--- src/rtl/oam_dma_ctrl_pkg.sv ---
// Shared types and constants for the sprite-DMA controller.
package oam_dma_ctrl_pkg;

    localparam int BUS_ADDR_W = 16;
    localparam int BUS_DATA_W = 8;

    localparam logic [15:0] OAM_DMA_TRIG  = 16'h4014;
    localparam logic [15:0] OAM_DATA_PORT = 16'h2004;

    typedef enum logic [2:0] {
        ST_IDLE,
        ST_HALT,
        ST_ALIGN,
        ST_READ,
        ST_WRITE
    } dma_state_t;

endpackage

--- src/rtl/oam_dma_ctrl.sv ---
// Sprite-DMA controller: stalls the CPU, copies one 256-byte page to the OAM
// data port through alternating READ/WRITE cycles, then hands the bus back.
module oam_dma_ctrl
    import oam_dma_ctrl_pkg::*;
#(
    parameter int                    ADDR_WIDTH = BUS_ADDR_W,
    parameter int                    DATA_WIDTH = BUS_DATA_W,
    parameter logic [ADDR_WIDTH-1:0] TRIG_ADDR  = ADDR_WIDTH'(OAM_DMA_TRIG),
    parameter logic [ADDR_WIDTH-1:0] OAM_ADDR   = ADDR_WIDTH'(OAM_DATA_PORT)
) (
    input  logic                  clk,
    input  logic                  reset,
    input  logic [ADDR_WIDTH-1:0] cpu_addr,
    input  logic [DATA_WIDTH-1:0] cpu_dout,
    input  logic                  cpu_we,
    output logic                  cpu_rdy,
    output logic [ADDR_WIDTH-1:0] bus_addr,
    output logic [DATA_WIDTH-1:0] bus_dout,
    output logic                  bus_we,
    input  logic [DATA_WIDTH-1:0] bus_din,
    output logic                  dma_busy,
    output logic                  dma_done
);

    dma_state_t            state;
    logic [DATA_WIDTH-1:0] page;
    logic [7:0]            cnt;
    logic                  parity;

    always_ff @(posedge clk) begin
        parity   <= ~parity;
        dma_done <= 1'b0;
        if (reset) begin
            state    <= ST_IDLE;
            page     <= '0;
            cnt      <= '0;
            parity   <= 1'b0;
            dma_busy <= 1'b0;
            cpu_rdy  <= 1'b1;
        end else begin
            case (state)
                ST_IDLE: begin
                    if (cpu_we && cpu_addr == TRIG_ADDR) begin
                        page     <= cpu_dout;
                        cnt      <= '0;
                        state    <= ST_HALT;
                        dma_busy <= 1'b1;
                        cpu_rdy  <= 1'b0;
                    end
                end
                // an odd halt cycle needs one extra cycle to line up the read/write pairs
                ST_HALT:  state <= parity ? ST_ALIGN : ST_READ;
                ST_ALIGN: state <= ST_READ;
                ST_READ: begin
                    state    <= ST_WRITE;
                    dma_done <= (cnt == 8'hFF);
                end
                ST_WRITE: begin
                    if (cnt == 8'hFF) begin
                        state    <= ST_IDLE;
                        dma_busy <= 1'b0;
                        cpu_rdy  <= 1'b1;
                    end else begin
                        cnt   <= cnt + 8'd1;
                        state <= ST_READ;
                    end
                end
                default: state <= ST_IDLE;
            endcase
        end
    end

    // memory data arrives one cycle after the READ address, i.e. during WRITE
    always_comb begin
        bus_addr = cpu_addr;
        bus_dout = cpu_dout;
        bus_we   = cpu_we;
        case (state)
            ST_IDLE: ;
            ST_WRITE: begin
                bus_addr = OAM_ADDR;
                bus_dout = bus_din;
                bus_we   = 1'b1;
            end
            default: begin
                bus_addr = ADDR_WIDTH'({page, cnt});
                bus_dout = '0;
                bus_we   = 1'b0;
            end
        endcase
    end

endmodule

--- config.mk ---
export PLATFORM = asap7
export DESIGN_NAME = oam_dma_ctrl
export DESIGN_NICKNAME = d
export VERILOG_FILES = /design/src/rtl/oam_dma_ctrl_pkg.sv /design/src/rtl/oam_dma_ctrl.sv
export SDC_FILE = /design/constraint.sdc
export NUM_CORES = 1
export LEC_CHECK = 0
export BUFFER_PORTS_ARGS = -buffer_cell BUFx2_ASAP7_75t_R
export CORE_ASPECT_RATIO = 1.1
export CORE_MARGIN = 1.5
export CORE_UTILIZATION = 30
export CORNER = TC
export DETAILED_ROUTE_END_ITERATION = 10
export HOLD_SLACK_MARGIN = 10.0
export PLACE_DENSITY = 0.62
export SYNTH_ARGS = -nofsm -noshare
export SYNTH_HDL_FRONTEND = slang
export SYNTH_SLANG_ARGS = --single-unit
export TNS_END_PERCENT = 50
--- constraint.sdc ---
# times in ps, capacitances in fF
create_clock -name clk -period 490 [get_ports clk]
set_input_delay 73.5 -clock clk [delete_from_list [all_inputs] [get_ports clk]]
set_output_delay 73.5 -clock clk [all_outputs]
set_load 2 [all_outputs]
# Word level (Yosys, flattened, before mapping)
# Cells that the tools add are included.
[word_totals]
ff_bits = 23
latchBits = 0
mem_bits_rw = 0
romBits = 0
in_bits = 35
output_inout_bits = 28
elab_cells = 42
n_memories = 0
[op_classes]
addsub = 1
mul = 0
div = 0
order_cmp = 0
n_eq_ne = 9
shift = 0
muxes = 16
bitwise_logic = 2
reduce_logical = 7
[op_table]
columns = ["cell", "n"]
rows = [
  ["$pmux W16 S2", 1],
  ["$pmux W8 S2", 2],
  ["$eq A16 B15 Y1 const B", 1],
  ["$mux W8", 2],
  ["$pmux W3 S5", 1],
  ["$add A8 B1 Y8 const B", 1],
  ["$eq A8 B8 Y1 const B", 1],
  ["$eq A3 B2 Y1 const B", 2],
  ["$ne A2 B2 Y1 const B", 3],
  ["$pmux W1 S2", 3],
  ["$reduce_and A3 Y1", 2],
  ["$mux W1", 5],
  ["$eq A3 B1 Y1 const B", 1],
  ["$eq A3 B3 Y1 const B", 1],
  ["$logic_not A3 Y1", 1],
  ["$mux W3", 1],
  ["$mux W2", 1],
  ["$not A1 Y1", 2],
  ["$reduce_and A2 Y1", 1],
  ["$reduce_bool A2 Y1", 1],
  ["$reduce_or A2 Y1", 1],
  ["$logic_and A1 B1 Y1", 1],
]

# Depth between registers and ports, before layout
# Gate-level depths: netlist (run 1).
[depth]
ltp_word = 4
mapped_depth = 7
depth_no_buf = 5

# Least setup slack after synthesis (run 1)
# OpenSTA, ideal clock, no wires.
[synth_timing]
path_kind = "input-to-reg"
start = "input port cpu_addr[9]"
end = "register page[5]"
setup_ps = 20.1
t_arrival_ps = 286.8
t_required_ps = 469.9
path_slack_ps = 183.0
cell_stages = 7
path_buffers = 2
path_cell_list = "OR4x1 > OR5x1 > OR5x1 > BUFx6f > BUFx12f > NAND2x1 > OA211x2"
[synth_via]
elab_chain_cells = 3
[synth_lines]
columns = ["element", "line_no", "rtl"]
rows = [
  ["start: declaration", "oam_dma_ctrl.sv:13", "input logic [ADDR_WIDTH-1:0] cpu_addr,"],
  ["$eq A16 B15 Y1", "oam_dma_ctrl.sv:43", "if (cpu_we && cpu_addr == TRIG_ADDR) begin"],
  ["$logic_and A1 B1 Y1", "oam_dma_ctrl.sv:43", ""],
  ["$reduce_and A2 Y1 (no source line)", "n/a", ""],
  ["end signal: assignment", "oam_dma_ctrl.sv:44", "page <= cpu_dout;"],
  ["end: declaration", "oam_dma_ctrl.sv:26", "logic [DATA_WIDTH-1:0] page;"],
]
# Every way passes these cells.
# A chain may end at the register's enable or synchronous reset.

# Worst setup path in the final report (run 1)
[layout_timing]
start = "register state[0]"
end = "output port bus_dout[0]"
[layout_via]
elab_chain_cells = 2
word_cells_on_any_way = 3
classes_between = "eq/ne (1); mux (1); reduce/logical (1)"
[layout_lines]
columns = ["element", "line_no", "rtl"]
rows = [
  ["start: declaration", "oam_dma_ctrl.sv:25", "dma_state_t state;"],
  ["start signal: assignment", "oam_dma_ctrl.sv:52", "ST_HALT: state <= parity ? ST_ALIGN : ST_READ;"],
  ["$eq A3 B3 Y1 / $logic_not A3 Y1 (equally long branches)", "oam_dma_ctrl.sv:78", "case (state)"],
  ["$pmux W8 S2 *", "oam_dma_ctrl.sv:78", ""],
  ["end: declaration", "oam_dma_ctrl.sv:18", "output logic [DATA_WIDTH-1:0] bus_dout,"],
]
# Every way passes the cells marked *; elsewhere a longest branch is shown, timed or not.

==> impl_results.md, run 1 <==
* Setup violations, final at 0
* Setup crit end kind: output pin
* Top post-synthesis cells by area: DFFHQNx1, AO22x1, NAND2x1
* Slew Viols, Final at 0
* Largest net degree at the start of global routing at 26
* Top FF cell, synth: DFFHQNx1
* Area of the multi-input gates at 10.9 um^2
* Worst Hold Launch: reset
* Post-synth top cells: INVx1, DFFHQNx1, AO22x1, NAND2x1, OA211x2
* Post-Syn Nets at 196
* Max Clk Rate at 2.26 GHz
* Post-route insts no fill at 279
* N_diodes at 0
* I/O Pins at 63
* Drt first pass iters at 2
* 1st-iter DRT viols at 30
* Total Routing Usage GR at 0.0494
* Sequential element share of the synthesized area at 0.336
* Crit path launch type: flop
* Vias in the first global route at 1615
* Seq. cell area at 6.71 um^2
* Fin util at 0.395
* Reg2reg start: state[0]
* Leakage power at 21.0 nW
* RSZ-0062 raised after global routing: false
* Synth Instances at 161
* Share of layout cells above drive strength 1 at 0.415
* Status: finished clean
* H-tree levels at 1
* # resized after CTS at 0
* Worst Path Required at 417 ps
* Setup_tns at 0 ps
* Worst-Margin Slew at 150 ps
* Crit Reg-Reg Endpoint: cnt[5]
* Synthesized flop and latch total at 23
* Synth cell types at 26
* Rel. slew slack at 0.530
* Clock root buffer: BUFx2
* Clock net sink count at 23
* Min-Delay Path Depth at 2
* Number of synthesis warnings at 1
* DIE AREA at 124 um^2
* Reg2reg path depth at 5
* Routed WL at 506 um
* Antenna viol nets, final at 0
* Syn Area/Cell at 0.124 um^2
* CP Cell Sequence: NAND2x1 -> NOR2x1 -> AO22x1 -> BUFx2
* Clock Skews at 4.70 ps
* Crit path arrival time at 369 ps
* Initial Util at 0.309
* Post-Place Cells at 275
* Hold buffer count at cts at 0
* Hold Slack at 39.8 ps
* CTS Buf Count at 3
* CP Max Fanout at 20
* Clock slew at reported path FFs at 39 ps
* Period utilization at 0.904
* Post-layout nets at 253
* Core Area at 64.6 um^2
* Die Y at 11.6 um
* CTS Buffer Depth at 2
* GP Congestion at 0.510
* Ratio of total power to cell area at 6540 nW/um^2
* Fraction of registers with async set/reset at 0
* Tmin final at 443 ps
* Post-route DRC violation count at 0
* Worst Path Buf+Inv at 1
* Buffers added on ports at 62
* Hpwl dp at 405 um
* First-pass GRT wire length at 795 um
* Rows at 31
* Crit-path leading delay family: simple AND/OR/NAND/NOR gates
* Layout area overhead at 28.1%
* Max incr delay on CP at 89 ps
* Hold Path End: dma_busy
* Worst skew pair latency at 49 ps
* Max VDD drop at 1.63 mV
* Yosys top cell by area: DFFHQNx1
* Final Hold Vio Count at 0
* Tightest Hold Check Type: in -> reg
* Most frequent cell after synthesis: INVx1
* Drt via density at 6.05
* Routed wire length per instance at 1.81 um
* CP Class: reg -> out
* Reg2Reg Setup Slack at 110 ps
* Synth top area share at 0.336
* Die Wd at 10.8 um
* Mapped Area at 19.9 um^2
* Max_cap viols at 0
* Remaining global-route overflow at 0
* Number of fill cells at 346
* Post-CTS Setup Repair Bufs at 0
* Via count at 1688
* CTS tree: done
* Worst path slowest cell: NOR2x1
## worst max-delay path by stage
stage	startpoint	endpoint	slack, ps	cells after the start
2_1_floorplan	cpu_addr[9]	page[5]	183	7
3_3_place_gp	cpu_addr[9]	page[0]	109	7
3_5_place_dp	cpu_addr[9]	page[0]	106	7
4_1_cts	state[0]	bus_dout[7]	48	4
5_1_grt	state[0]	bus_dout[6]	27	4
6_report	state[0]	bus_dout[0]	47	4
## state kept, by name, indices dropped and copies added, names as in the netlist
register and cells:
state 3, parity 1, page 8, cpu_rdy 1
dma_done 1, cnt 8, dma_busy 1
## per-stage QoR
step / worst slack, ps / cell area, um^2 / total power, mW
2_1_floorplan: 183 / 19.9 / 0.117
3_3_place_gp: 109 / 25.3 / 0.146
3_5_place_dp: 106 / 25.3 / 0.146
4_1_cts: 47.8 / 25.5 / 0.169
5_1_grt: 27.4 / 25.5 / 0.174
6_report: 47.2 / 25.5 / 0.167
## placed cells by master, fill, tap and decap left out
cell type	n
AO22x2	1
OR4x1	6
OR5x1	3
AO21x1	4
BUFx3	1
AOI221x1	1
OR2x2	4
DFFHQNx1	23
NOR2x1	3
INVx1	28
OA21x2	4
OAI21x1	4
AND3x1	7
OA211x2	11
AND2x2	2
BUFx2	66
AOI21x1	2
OR3x1	4
AO221x1	2
NAND3x1	1
NAND2x1	15
AOI22x1	2
AO22x1	22
XNOR2x2	1
## metal layers
metal,wire [um],global-route usage,up-vias
M3,217,0.0891,117
M4,51,0.0152,40
M2,197,0.115,848
M7,0,0,-
M1,-,-,683
M5,39,0.0231,0
M6,0,0,0
## logic make-up (layout without fill, tap and decap cells)
group,after synthesis,count (layout),synth area share
xor gates and xnor gates,1,1,0.00804
DFF,23,23,0.336
AOI/OAI and AO/OA,53,53,0.329
buffers and inverters,39,95,0.117
and+or+nand+nor,45,45,0.210
## cell type report
class | count | share of cell area
Inverter | 28 | 0.0479
Timing Repair Buffer | 63 | 0.180
Clock buffer | 4 | 0.0114
Sequential cell | 23 | 0.263
Tap cell | 62 | 0.0708
Multi-Input combinational cell | 99 | 0.427
## power by group
group          internal, mW  switching (mW)
combinational        0.0379          0.0438
clock               0.00836          0.0167
sequential           0.0579         0.00222
total                 0.104          0.0628
No activity file was read; power rests on OpenSTA's default activity.
==> run 2: changes to the inputs <==
Clock period 490 ps to 520 ps, I/O delays scaled along.
==> impl_results.md, run 2 (same netlist as run 1, synthesis figures left out) <==
* Status: finished clean
* CTS Buffer Depth at 2 (unchanged)
* Share of layout cells above drive strength 1 at 0.417 (+0.00268)
* Antenna viol nets, final at 0 (unchanged)
* RSZ-0062 raised after global routing: false
* Total Routing Usage GR at 0.0493 (-0.0000736)
* Crit path launch type: flop
* I/O Pins at 63 (unchanged)
* Max_cap viols at 0 (unchanged)
* Post-route DRC violation count at 0 (unchanged)
* Most common cell after layout, fill and taps aside: BUFx2
* First-pass GRT wire length at 792 um (-0.38%)
* Core Area at 64.6 um^2 (unchanged)
* Initial Util at 0.309 (unchanged)
* N_diodes at 0 (unchanged)
* M4 Routed Length at 51 um (unchanged)
* M2 wire length at 194 um (-1.5%)
* Drt via density at 6.17 (+2.0%)
* Top flop regs: cnt (8), page (8), state (3)
* Die Wd at 10.8 um (unchanged)
* # resized after CTS at 0 (unchanged)
* Commonest cells after routing, fill and taps aside: BUFx2, INVx1, DFFHQNx1
* Clock root buffer: BUFx2
* Routed WL at 504 um (-0.40%)
* Rows at 31 (unchanged)
* Final Cell Area at 25.6 um^2 (+0.34%)
* M3 routed WL at 214 um (-1.4%)
* Buffers added on ports at 62 (unchanged)
* H-tree levels at 1 (unchanged)
* Drt first pass iters at 2 (unchanged)
* Via count at 1728 (+2.4%)
* 1st-iter DRT viols at 11 (-63%)
* Final worst setup slack at 127 ps (+79.6 ps)
* Routed wire length per instance at 1.80 um (-0.75%)
* Clock slew at reported path FFs at 39 ps (about the same)
* Slew Viols, Final at 0 (unchanged)
* Hold buffer count at cts at 0 (unchanged)
* Setup violations, final at 0 (unchanged)
* Layout area overhead at 28.5%
* CTS Buf Count at 3 (unchanged)
* Post-DP Area at 25.3 um^2 (+0.35%)
* Final Hold Vio Count at 0 (unchanged)
* Post-CTS Setup Repair Bufs at 0 (unchanged)
* CP Max Fanout at 20 (unchanged)
* CTS tree: done
* Worst-Margin Slew at 148 ps (-2.61 ps)
* Setup_tns at 0 ps (unchanged)
* Clock net sink count at 23 (unchanged)
* Hpwl dp at 403 um (-0.40%)
* GP Congestion at 0.507 (-0.67%)
* Vias in the first global route at 1653 (+2.4%)
* Ratio of total power to cell area at 6190 nW/um^2 (-5.3%)
* Crit path arrival time at 315 ps (-54 ps)
* CP Class: reg -> out
* Clock Skews at 4.35 ps (-0.352 ps)
* Tmin final at 393 ps
* Period utilization at 0.756
* Die Y at 11.6 um (unchanged)
* Largest net degree at the start of global routing at 26 (unchanged)
* Worst Path Required at 442 ps (+26 ps)
* Remaining global-route overflow at 0 (unchanged)
* Tightest Hold Check Type: in -> reg
* Max Clk Rate at 2.54 GHz
* Post-layout nets at 254 (+0.40%)
* Worst skew pair latency at 48 ps (about the same)
* Rel. slew slack at 0.538 (+0.00817)
* Max VDD drop at 1.25 mV (-23%)
* DP Worst Slack at 146 ps (+40.5 ps)
* DIE AREA at 124 um^2 (unchanged)
* Leakage power at 21.1 nW (+0.85%)
* Setup crit end kind: output pin
## run 2: cell count changes in the layout (fill, tap and decap cells not counted)
cell   previous run  this run
BUFx3             1         2
## run 2: critical path, stage by stage (launching register included)
cell and delay [ps]:
DFFHQNx1 73, NAND2x1 22, BUFx3 38, NOR2x1 59
AO22x1 47, BUFx2 23
## run 2: power by group
group | switching, mW | total (mW) | internal, mW | leakage [nW]
Sequential | 0.00215 | 0.0567 | 0.0546 | 5.03
Clock | 0.0155 | 0.0233 | 0.00788 | 0.273
Combinational | 0.0417 | 0.0787 | 0.0370 | 15.8
Total | 0.0593 | 0.159 | 0.0995 | 21.1
## run 2: final timing paths
kind | cells after the start | slack (ps) | to | start
worst min-delay path | 2 | 46 | dma_busy | reset
worst max-delay path | 5 | 127 | bus_dout[6] | state[0]
worst min register to register | 1 | 58 | parity | parity
worst max register to register | 6 | 198 | cnt[4] | state[0]
## run 2: cell type report
class / instances / area, um^2
Fill cell: 345 / 39.0
Multi-Input combinational cell: 99 / 10.9
Sequential cell: 23 / 6.71
Timing Repair Buffer: 64 / 4.69
Tap cell: 62 / 1.81
Inverter: 28 / 1.22
Clock buffer: 4 / 0.292
## run 2: stage by stage
stage | util | power (mW) | cells | hold slack (ps)
3_5_place_dp | 0.392 | 0.139 | 276 | 60.1
2_1_floorplan | - | 0.110 | 161 | 57.9
6_report | 0.397 | 0.159 | 280 | 46.0
4_1_cts | 0.397 | 0.161 | 280 | 44.4
3_3_place_gp | 0.392 | 0.139 | 276 | 60.7
5_1_grt | 0.397 | 0.165 | 280 | 43.1
## run 2: layer usage
layer  share of wire  vias to the layer above  global-route usage
M7                 0                        -                   0
M1                 -                      685                   -
M5             0.087                        0              0.0264
M2              0.38                      897               0.112
M4              0.10                       38              0.0159
M6                 0                        0                   0
M3              0.42                      108              0.0881
==> run 3: changes to the inputs <==
Clock period 520 ps to 408 ps, I/O delays scaled along.
==> impl_results.md, run 3 (same netlist as run 1, synthesis figures left out) <==
* Status: finished clean
* Top flop regs: cnt (8), page (8), state (3)
* Slew Viols, Final at 0 (unchanged)
* Tightest Hold Check Type: in -> reg
* Final Hold Vio Count at 0 (unchanged)
* Routed wire length per instance at 1.82 um (+1.2%)
* GR Layer Usage M3 at 0.0935 (+0.00537)
* CTS Buf Count at 3 (unchanged)
* Period utilization at 0.897
* Die Wd at 10.8 um (unchanged)
* Die Y at 11.6 um (unchanged)
* Tmin final at 366 ps
* Setup crit end kind: output pin
* Hpwl dp at 411 um (+1.9%)
* Buffers added on ports at 62 (unchanged)
* Top Usage Layer GRT: M2
* I/O Pins at 63 (unchanged)
* DIE AREA at 124 um^2 (unchanged)
* Vias in the first global route at 1632 (-1.3%)
* Largest net degree at the start of global routing at 26 (unchanged)
* CP Class: reg -> out
* CTS tree: done
* Drt first pass iters at 4 (+2)
* Worst skew pair latency at 51 ps (+3 ps)
* Via count at 1679 (-2.8%)
* Post-Place Cells at 277 (+0.36%)
* Commonest cells after routing, fill and taps aside: BUFx2, INVx1, DFFHQNx1
* Rows at 31 (unchanged)
* # resized after CTS at 0 (unchanged)
* GP Congestion at 0.514 (+1.6%)
* M2 global-route usage at 0.113 (+0.00128)
* Final Cell Area at 26.1 um^2 (+1.8%)
* Setup violations, final at 0 (unchanged)
* Antenna viol nets, final at 0 (unchanged)
* Max Clk Rate at 2.73 GHz
* CTS Buffer Depth at 2 (unchanged)
* Hold buffer count at cts at 0 (unchanged)
* Ratio of total power to cell area at 8720 nW/um^2 (+41%)
* Setup_tns at 0 ps (unchanged)
* H-tree levels at 1 (unchanged)
* Leakage power at 22.0 nW (+4.1%)
* Post-CTS Setup Repair Bufs at 0 (unchanged)
* Clock root buffer: BUFx2
* First-pass GRT wire length at 803 um (+1.4%)
* Post-DP Area at 25.4 um^2 (+0.35%)
* Worst Path Required at 347 ps (-95 ps)
* Most common cell after layout, fill and taps aside: BUFx2
* RSZ-0062 raised after global routing: false
* Max VDD drop at 1.71 mV (+37%)
* Rel. slew slack at 0.530 (-0.00748)
* Routed WL at 512 um (+1.6%)
* Drt via density at 5.98 (-3.2%)
* Clock Skews at 5.50 ps (+1.16 ps)
* Number of fill cells at 378 (+9.6%)
* Max_cap viols at 0 (unchanged)
* Post-route insts no fill at 281 (+0.36%)
* Layout area overhead at 30.8%
* Share of layout cells above drive strength 1 at 0.420 (+0.00266)
* Crit path arrival time at 305 ps (-11 ps)
* Core Area at 64.6 um^2 (unchanged)
* Worst-Margin Slew at 150 ps (+2.39 ps)
* Post-route DRC violation count at 0 (unchanged)
* Final Power at 0.227 mW (+43%)
* Grt M4 use at 0.0162 (+0.000331)
* N_diodes at 0 (unchanged)
* Post-layout nets at 255 (+0.39%)
* Clock slew at reported path FFs at 45 ps (+6 ps)
* CP Max Fanout at 25 (+25%)
* Initial Util at 0.309 (unchanged)
* Clock net sink count at 23 (unchanged)
* Total Routing Usage GR at 0.0502 (+0.000860)
* 1st-iter DRT viols at 23 (+12)
* Remaining global-route overflow at 0 (unchanged)
* Crit path launch type: flop
[run 3: layout make-up]
class,instances,area (um^2),area share
clock buffer,4,0.656,0.0252
inverter,28,1.22,0.0470
multi-input combinational,99,10.9,0.418
sequential,23,6.71,0.257
tap,62,1.81,0.0693
timing repair buffer,65,4.78,0.183
[run 3: power by group]
group / switching (mW) / internal (mW) / total [mW]
clock: 0.0226 / 0.0319 / 0.0545
combinational: 0.0535 / 0.0472 / 0.101
sequential: 0.00270 / 0.0695 / 0.0722
[run 3: worst paths after layout]
path | from | to | slack [ps] | cells past startpoint
setup / recovery | state[2] | bus_dout[7] | 42 | 3
hold / removal | reset | dma_busy | 25 | 2
setup reg to reg | cnt[2] | cnt[3] | 103 | 5
hold reg to reg | parity | parity | 58 | 1
[run 3: layer usage]
| metal | up-vias | wire, um | share of wire |
|---|---|---|---|
| M4 | 35 | 44 | 0.086 |
| M5 | 0 | 37 | 0.072 |
| M6 | 0 | 0 | 0 |
| M7 | - | 0 | 0 |
| M2 | 862 | 206 | 0.40 |
| M3 | 95 | 222 | 0.43 |
| M1 | 687 | - | - |
[run 3: through the flow]
| step | hold WS, ps | worst slack, ps | utilization |
|---|---|---|---|
| floorplan | 57.9 | 113 | - |
| global placement | 59.3 | 91.5 | 0.393 |
| detailed placement | 59.2 | 89.4 | 0.393 |
| CTS | 25.9 | 43.5 | 0.404 |
| global route | 23.9 | 27.5 | 0.404 |
| finish | 25.1 | 42.2 | 0.404 |
[run 3: worst max-delay path, cell delays in order, from the launching register on]
cell,delay (ps)
DFFHQNx1,84
AND3x1,95
AO22x1,48
BUFx2,22
